File: src/rtl/mmio_gpio_bank.sv
// Memory-mapped GPIO bank: synchronised/debounced buttons, LED register, W1C edge events and a maskable irq.
// Define MMIO_GPIO_BOTH_EDGES_EN to also latch release (1->0) edges of the debounced inputs as events.
module mmio_gpio_bank #(
  parameter int NUM_IN          = 16,
  parameter int NUM_OUT         = 16,
  parameter int ADDR_W          = 15,
  parameter int DEBOUNCE_CYCLES = 4
) (
  input  logic               clk,
  input  logic               rst_n,
  input  logic [ADDR_W-1:0]  addr,
  input  logic               write_enable,
  input  logic [15:0]        data_in,
  output logic [15:0]        data_out,
  input  logic [NUM_IN-1:0]  buttons,
  output logic [NUM_OUT-1:0] leds,
  output logic               irq
);

  localparam int B     = NUM_IN + NUM_OUT;
  localparam int CNT_W = $clog2(DEBOUNCE_CYCLES + 1);
  localparam logic [CNT_W-1:0]  CNT_LAST      = CNT_W'(DEBOUNCE_CYCLES - 1);
  localparam logic [ADDR_W-1:0] ADDR_IN_WORD  = ADDR_W'(B);
  localparam logic [ADDR_W-1:0] ADDR_OUT_WORD = ADDR_W'(B + 1);
  localparam logic [ADDR_W-1:0] ADDR_EVT      = ADDR_W'(B + 2);
  localparam logic [ADDR_W-1:0] ADDR_MASK     = ADDR_W'(B + 3);

  logic [NUM_IN-1:0]  sync1_reg;
  logic [NUM_IN-1:0]  sync2_reg;
  logic [NUM_IN-1:0]  in_db_reg;
  logic [NUM_IN-1:0]  in_db_next;
  logic [NUM_IN-1:0]  in_db_dly_reg;
  logic [NUM_IN-1:0]  accept;
  logic [NUM_IN-1:0]  evt_reg;
  logic [NUM_IN-1:0]  evt_next;
  logic [NUM_IN-1:0]  evt_set;
  logic [NUM_IN-1:0]  evt_clr;
  logic [NUM_IN-1:0]  mask_reg;
  logic [NUM_IN-1:0]  mask_next;
  logic [NUM_OUT-1:0] leds_reg;
  logic [NUM_OUT-1:0] leds_next;
  logic [15:0]        data_out_reg;
  logic [15:0]        rd_data;
  logic [NUM_IN-1:0]  in_bit_hit;
  logic [NUM_OUT-1:0] led_bit_hit;
  logic               hit_in_word;
  logic               hit_out_word;
  logic               hit_evt;
  logic               hit_mask;

  assign hit_in_word  = (addr == ADDR_IN_WORD);
  assign hit_out_word = (addr == ADDR_OUT_WORD);
  assign hit_evt      = (addr == ADDR_EVT);
  assign hit_mask     = (addr == ADDR_MASK);

  always_ff @(posedge clk or negedge rst_n) begin
    if (!rst_n) begin
      sync1_reg <= '0;
      sync2_reg <= '0;
    end else begin
      sync1_reg <= buttons;
      sync2_reg <= sync1_reg;
    end
  end

  // Counter runs only while sync2 disagrees with the accepted level; the edge on
  // which it would reach DEBOUNCE_CYCLES is the edge that commits the new level.
  genvar gi;
  generate
    for (gi = 0; gi < NUM_IN; gi++) begin : g_debounce
      logic [CNT_W-1:0] cnt_reg;

      always_ff @(posedge clk or negedge rst_n) begin
        if (!rst_n) begin
          cnt_reg <= '0;
        end else if ((sync2_reg[gi] == in_db_reg[gi]) || accept[gi]) begin
          cnt_reg <= '0;
        end else begin
          cnt_reg <= cnt_reg + CNT_W'(1);
        end
      end

      assign accept[gi]     = (sync2_reg[gi] != in_db_reg[gi]) && (cnt_reg == CNT_LAST);
      assign in_db_next[gi] = accept[gi] ? sync2_reg[gi] : in_db_reg[gi];
      assign in_bit_hit[gi] = (addr == ADDR_W'(gi));
    end

    for (gi = 0; gi < NUM_OUT; gi++) begin : g_led_decode
      assign led_bit_hit[gi] = (addr == ADDR_W'(NUM_IN + gi));
    end
  endgenerate

  // Edges are taken from the delayed copy so events land one edge after in_db.
`ifdef MMIO_GPIO_BOTH_EDGES_EN
  assign evt_set = in_db_reg ^ in_db_dly_reg;
`else
  assign evt_set = in_db_reg & ~in_db_dly_reg;
`endif

  // A set on the same edge as a clear wins, so an edge is never lost.
  assign evt_clr  = (write_enable && hit_evt) ? data_in[NUM_IN-1:0] : '0;
  assign evt_next = (evt_reg & ~evt_clr) | evt_set;

  assign mask_next = (write_enable && hit_mask) ? data_in[NUM_IN-1:0] : mask_reg;

  always_comb begin
    leds_next = leds_reg;
    if (write_enable && hit_out_word) begin
      leds_next = data_in[NUM_OUT-1:0];
    end else if (write_enable) begin
      for (int i = 0; i < NUM_OUT; i++) begin
        if (led_bit_hit[i]) leds_next[i] = data_in[0];
      end
    end
  end

  always_comb begin
    rd_data = '0;
    if (|in_bit_hit) begin
      rd_data[0] = |(in_bit_hit & in_db_reg);
    end else if (|led_bit_hit) begin
      rd_data[0] = |(led_bit_hit & leds_reg);
    end else if (hit_in_word) begin
      rd_data[NUM_IN-1:0] = in_db_reg;
    end else if (hit_out_word) begin
      rd_data[NUM_OUT-1:0] = leds_reg;
    end else if (hit_evt) begin
      rd_data[NUM_IN-1:0] = evt_reg;
    end else if (hit_mask) begin
      rd_data[NUM_IN-1:0] = mask_reg;
    end
  end

  always_ff @(posedge clk or negedge rst_n) begin
    if (!rst_n) begin
      in_db_reg     <= '0;
      in_db_dly_reg <= '0;
      evt_reg       <= '0;
      mask_reg      <= '0;
      leds_reg      <= '0;
      data_out_reg  <= '0;
    end else begin
      in_db_reg     <= in_db_next;
      in_db_dly_reg <= in_db_reg;
      evt_reg       <= evt_next;
      mask_reg      <= mask_next;
      leds_reg      <= leds_next;
      data_out_reg  <= rd_data;
    end
  end

  assign data_out = data_out_reg;
  assign leds     = leds_reg;
  assign irq      = |(evt_reg & mask_reg);

endmodule

File: config.mk
export PLATFORM = asap7
export DESIGN_NAME = mmio_gpio_bank
export DESIGN_NICKNAME = d
export VERILOG_FILES = /design/src/rtl/mmio_gpio_bank.sv
export SDC_FILE = /design/constraint.sdc
export NUM_CORES = 1
export LEC_CHECK = 0
export BUFFER_PORTS_ARGS = -buffer_cell BUFx2_ASAP7_75t_R
export CAP_MARGIN = 20
export CORE_ASPECT_RATIO = 1.1
export CORE_MARGIN = 1
export CORE_UTILIZATION = 40
export CORNER = BC
export CTS_BUF_LIST = BUFx2_ASAP7_75t_R BUFx4_ASAP7_75t_R BUFx8_ASAP7_75t_R
export DETAILED_ROUTE_END_ITERATION = 8
export PLACE_DENSITY = 0.66
export SYNTH_ARGS = -nofsm -noshare
export SYNTH_HDL_FRONTEND = slang
export SYNTH_SLANG_ARGS = --single-unit
File: constraint.sdc
# times in ps, capacitances in fF
create_clock -name clk -period 170 [get_ports clk]
set_input_delay 8.5 -clock clk [delete_from_list [all_inputs] [get_ports clk]]
set_output_delay 8.5 -clock clk [all_outputs]
set_load 5 [all_outputs]
## Word level (Yosys, flattened, before mapping)

Index checks and enable logic that the tools add are counted.

- Reductions and logical operators: 74
- Order comparisons: 0
- Equal/unequal tests: 83
- $add $sub $neg: 16
- Divide/modulo/power cells: 0
- Bitwise logic cells: 8
- Mux-type cells: 43
- $mul: 0
- Shift-type cells: 0

Operators with widths:

| operator | count |
|---|---|
| $eq 15x5->1 const B | 16 |
| $eq 15x4->1 const B | 8 |
| $mux 16 | 7 |
| $and 16x16->16 | 5 |
| $reduce_or 16->1 | 5 |
| $eq 15x3->1 const B | 4 |
| $eq 15x6->1 const B | 4 |
| $add 3x1->3 const B | 16 |
| $eq 3x2->1 const B | 16 |
| $mux 3 | 16 |
| $reduce_bool 2->1 | 17 |
| $not 16->16 | 2 |
| $reduce_and 2->1 | 16 |
| $eq 15x2->1 const B | 2 |
| $mux 15 | 2 |
| $logic_and 1x1->1 | 19 |
| $mux 1 | 18 |
| $eq 1x1->1 | 16 |
| $logic_or 1x1->1 | 16 |
| $ne 1x1->1 | 16 |
| $or 16x16->16 | 1 |
| $eq 15x1->1 const B | 1 |
| $logic_not 15->1 | 1 |

- RAM bits: 0
- Input bits: 50
- ROM bits: 0
- Bits in latches: 0
- Flip-flop bits (word level): 176
- Memories kept: 0

## Longest topological paths before layout

- Depth after elaboration: 7
- Mapped depth: 8
- Mapped depth without buffers: 6

## Least setup slack after synthesis

Ideal clock, no wire load.

- Path kind: input to register
- Start: in addr[14]
- End: reg data_out_reg[10] (netlist: data_out[10])
- Setup time: 15.5 ps
- Data required time: 154.5 ps
- Setup slack: -24.1 ps
- Stages on the path: 7
- Arrival: 178.6 ps
- Cell sequence: OR4x2 > OR3x2 > OR3x2 > BUFx4f > OR2x2 > OA211x2 > AOI211x1

- Cells in the longest elaborated chain, start to end: 7
- Elaborated cells between the ends (all ways): 44
- Classes of those cells: eq/ne: 35; mux: 6; reduce/logical: 3

Ends and longest elaborated chain:

| element | RTL line | text |
|---|---|---|
| start, declared | 11 | `input logic [ADDR_W-1:0] addr,` |
| $eq 15x6->1 | 54 | `assign hit_mask = (addr == ADDR_MASK);` |
| $mux 16 | 129 | `end else if (hit_mask) begin` |
| $mux 16 | 127 | `end else if (hit_evt) begin` |
| $mux 16 | 125 | `end else if (hit_out_word) begin` |
| $mux 16 | 123 | `end else if (hit_in_word) begin` |
| $mux 15 | 121 | `end else if (\|led_bit_hit) begin` |
| $mux 15 (*) | 119 | `if (\|in_bit_hit) begin` |
| net rd_data[10] | 43 | `logic [15:0] rd_data;` |
| end signal, assigned | 148 | `data_out_reg <= rd_data;` |
| end, declared | 42 | `logic [15:0] data_out_reg;` |

Mark *: on every way through the listed nets, which the timed path passes. The rest lies on a longest branch.
A chain may end at the register's enable or synchronous reset.

## Worst setup path after layout

- Start: reg mask_reg[0]
- End: out irq

- Cells in the longest elaborated chain, start to end: 2

Ends and longest elaborated chain:

| element | RTL line | text |
|---|---|---|
| start, declared | 38 | `logic [NUM_IN-1:0] mask_reg;` |
| start signal, assigned | 146 | `mask_reg <= mask_next;` |
| $and 16x16->16 | 154 | `assign irq = \|(evt_reg & mask_reg);` |
| $reduce_or 16->1 | 154 |  |
| end, declared | 17 | `output logic irq` |

Every way passes these cells.

==> impl_metrics.xml <==
<?xml version="1.0" encoding="UTF-8"?>
<metrics>
  <group name="run_status">
    <metric name="outcome" unit="">finished, violations left</metric>
    <metric name="violations" unit="">setup timing</metric>
  </group>
  <group name="placement">
    <metric name="place_worst_setup_slack" unit="ps">-39.91</metric>
    <metric name="detailed_place_hpwl" unit="µm">1953</metric>
    <metric name="port_buffers" unit="">82</metric>
    <metric name="instance_count_after_placement_with_tap_cells_included" unit="">1184</metric>
    <metric name="final_weighted_congestion_in_routability_driven_placement" unit="">0.5868</metric>
  </group>
  <group name="power">
    <metric name="power_per_cell_area" unit="nW/µm²">26280</metric>
    <metric name="power" unit="mW">4.248</metric>
    <metric name="max-vdd-ir-drop" unit="mV">10.38</metric>
    <metric name="total_leakage_power" unit="nW">89.49</metric>
  </group>
  <group name="worst_setup_path">
    <metric name="cp.required" unit="ps">162</metric>
    <metric name="worst-path-max-fanout" unit="">3</metric>
    <metric name="timing_worst_setup_path_type" unit="">flip-flop to output pin</metric>
    <metric name="critPathArrivalTime" unit="ps">183</metric>
    <metric name="timing.critical_path.to_type" unit="">output pin</metric>
    <metric name="worst_setup_path_start_kind" unit="">flip-flop</metric>
  </group>
  <group name="clock_tree">
    <metric name="clock_sinks" unit="">176</metric>
    <metric name="cts-htree-levels" unit="">4</metric>
    <metric name="cts_buffers" unit="">17</metric>
    <metric name="worst_setup_hold_path_clk_slew" unit="ps">19</metric>
    <metric name="cts_buffer_depth" unit="">2</metric>
    <metric name="tritoncts" unit="">done</metric>
    <metric name="clock_latency" unit="ps">62</metric>
    <metric name="clockRootBuffer" unit="">BUFx4</metric>
  </group>
  <group name="die">
    <metric name="fp-row-count" unit="">66</metric>
    <metric name="starting_density" unit="%">40.85</metric>
    <metric name="core-area" unit="µm²">293.5</metric>
    <metric name="io_pins" unit="">83</metric>
    <metric name="floorplan.die.width" unit="µm">18.51</metric>
    <metric name="floorplan.die_area" unit="µm²">373.0</metric>
    <metric name="floorplan.die.height" unit="µm">20.16</metric>
  </group>
  <group name="sta">
    <metric name="final.setup_skew" unit="ps">5.403</metric>
    <metric name="fmaxAchievable" unit="GHz">5.235</metric>
    <metric name="rsz0062_at_grt" unit="">true</metric>
    <metric name="final.period_utilization" unit="%">112.4</metric>
    <metric name="crit_path_setup_slack_layout" unit="ps">-21.01</metric>
    <metric name="slew_viol_final" unit="">0</metric>
    <metric name="fin_worst_hold_slack" unit="ps">2.111</metric>
    <metric name="max_slew.worst_pin.slew" unit="ps">94.35</metric>
    <metric name="finish_stage_setup_viols" unit="">1</metric>
    <metric name="slew_headroom" unit="%">70.52</metric>
    <metric name="hold_violations" unit="">0</metric>
    <metric name="final_period_minus_worst_setup_slack" unit="ps">191.0</metric>
  </group>
  <group name="synth">
    <metric name="yosys_warnings" unit="">1</metric>
    <metric name="postSynthRegisterBits" unit="">176</metric>
    <metric name="seq_area_frac_synth" unit="%">55.65</metric>
    <metric name="avgSynthCellArea" unit="µm²">0.1627</metric>
    <metric name="netlist-cell-type-count" unit="">35</metric>
    <metric name="synth_top_cell_by_area" unit="">DFFASRHQNx1</metric>
    <metric name="cell_area_after_synthesis" unit="µm²">119.9</metric>
    <metric name="share_of_the_synthesized_area_in_the_top_cell_type" unit="%">55.65</metric>
    <metric name="synthTopCellsByArea" unit="">DFFASRHQNx1 56%, AO21x1 5.0%, AOI21x1 4.7%</metric>
    <metric name="syn_inst" unit="">737</metric>
  </group>
  <group name="routing">
    <metric name="drt.antenna.violating_nets" unit="">0</metric>
    <metric name="vias" unit="">8957</metric>
    <metric name="post-route-drc-count" unit="">0</metric>
    <metric name="drt_wl_cell" unit="µm">1.938</metric>
    <metric name="detail_route.iter0.violations" unit="">206</metric>
    <metric name="drt-pass1-iter-count" unit="">3</metric>
    <metric name="drt_wl_total" unit="µm">2686</metric>
    <metric name="viasPerCell" unit="">6.462</metric>
  </group>
  <group name="finish">
    <metric name="antenna-diode-count" unit="">0</metric>
    <metric name="share_of_cells_above_drive_strength_1" unit="%">43.62</metric>
    <metric name="postLayoutCoreUtil" unit="%">55.08</metric>
    <metric name="finish.net_count" unit="">1291</metric>
    <metric name="final_cells" unit="">1386</metric>
    <metric name="number_of_flip_flops_under_the_largest_register_name" unit="">48</metric>
    <metric name="syn_to_final_growth" unit="%">34.83</metric>
  </group>
  <group name="global_route">
    <metric name="grt_start_max_net_pins" unit="">32</metric>
    <metric name="grt_pass1_wl" unit="µm">4183</metric>
    <metric name="globalRouteTotalUtil" unit="%">8.810</metric>
    <metric name="grt_pass1_vias" unit="">8206</metric>
    <metric name="gr-total-overflow" unit="">0</metric>
  </group>
  <group name="hold_path">
    <metric name="hold_path_class" unit="">primary input to flip-flop</metric>
  </group>
  <group name="flow_run">
    <metric name="max_cap_violations" unit="">0</metric>
  </group>
</metrics>
## per-layer routing
layer  up-vias  part of all wire [%]  global-route usage (%)  routed length [µm]
M6           0                     0                       0                   0
M3         497                    50                   17.99                1352
M1        3340                     -                       -                   -
M7           -                     0                       0                   0
M5           0                   2.8                   2.366                  75
M4          69                   9.2                   2.450                 247
M2        5051                    38                   20.32                1012
## placed cells by master (no fill, tap or decap), drive strengths merged, types with 3 or more instances in the layout
cell type    n
BUF        356
AOI21       48
OA22        10
OR3         37
OR4         12
NOR2        36
DFFASRHQN  176
AND5         6
OA31         3
INV        114
CKINVDC      4
TIEHI      176
AND4         5
AND2        41
OR2         20
AND3         6
OA21        20
AOI211      15
AO21        68
XOR2        32
OA211       34
NAND2       13
AO32        15
OR5          3
## worst max-delay path, stage by stage (launching register included)
cell,delay [ps]
DFFASRHQNx1,52
OA22x2,21
AND4x1,23
NAND2x1,8
BUFx3,17
## layout make-up
class / count / area (µm²)
fillers: 1535 / 131.8
flip-flops and latches: 176 / 66.72
multi-input cells: 428 / 46.64
repair buffers: 337 / 26.99
tie cells: 176 / 7.698
inverters: 105 / 4.622
well taps: 132 / 3.849
clock buffers: 19 / 3.047
clock inverters: 13 / 2.085
## stage by stage
stage          instance area, µm²  TNS [ps]
2_1_floorplan               128.3    -417.2
3_3_place_gp                143.7     -1504
3_5_place_dp                143.7     -1545
4_1_cts                     160.5    -23.90
5_1_grt                     161.6    -27.23
6_report                    161.6    -21.01
## cells by family after synthesis
logic type	share of synthesized area (%)
compound gates	20.59
buf+inv	5.716
flops	55.65
other cells	0.03648
simple gates	13.73
xor+xnor	4.281
## synthesized netlist by cell type, drive strengths merged
cell type	number
BUF	27
AOI21	48
OA31	3
NAND2	13
AND3	6
AND5	6
DFFASRHQN	176
AOI22	1
OR2	20
OA21	20
AO21	68
OA221	1
AND2	41
OAI21	1
OR5	3
TIEHI	1
OR4	12
NOR2	36
INV	105
AND4	5
OA211	34
AO32	15
OA22	10
AOI211	15
OR3	37
OA33	1
XOR2	32
## path summary, 6_finish.rpt
check	startpoint	end	slack [ps]	cells after the start
min in group asynchronous	rst_n	data_out[9]	8	5
worst max-delay path	mask_reg[0]	irq	-21	4
worst min-delay path	buttons[13]	sync1_reg[13]	2	6
worst max register to register	leds[4]	data_out[0]	2	6
worst min register to register	sync1_reg[6]	sync2_reg[6]	27	1
max in group asynchronous	rst_n	mask_reg[3]	121	5
## power by group
part / switching, mW / total (mW) / internal [mW]
registers: 0.209 / 1.89 / 1.68
clock network: 0.619 / 1.13 / 0.511
logic: 0.534 / 1.22 / 0.690
total: 1.36 / 4.25 / 2.89
## what timing repair did
action                     4_1_cts  5_1_grt
pin swaps                        2        8
hold endpoints to repair       221        0
gates cloned                     0        0
setup buffers                    7       11
setup endpoints to repair        1        2
hold buffers                   152        0
resized for setup                1        1
No activity file was read; power rests on OpenSTA's default activity.
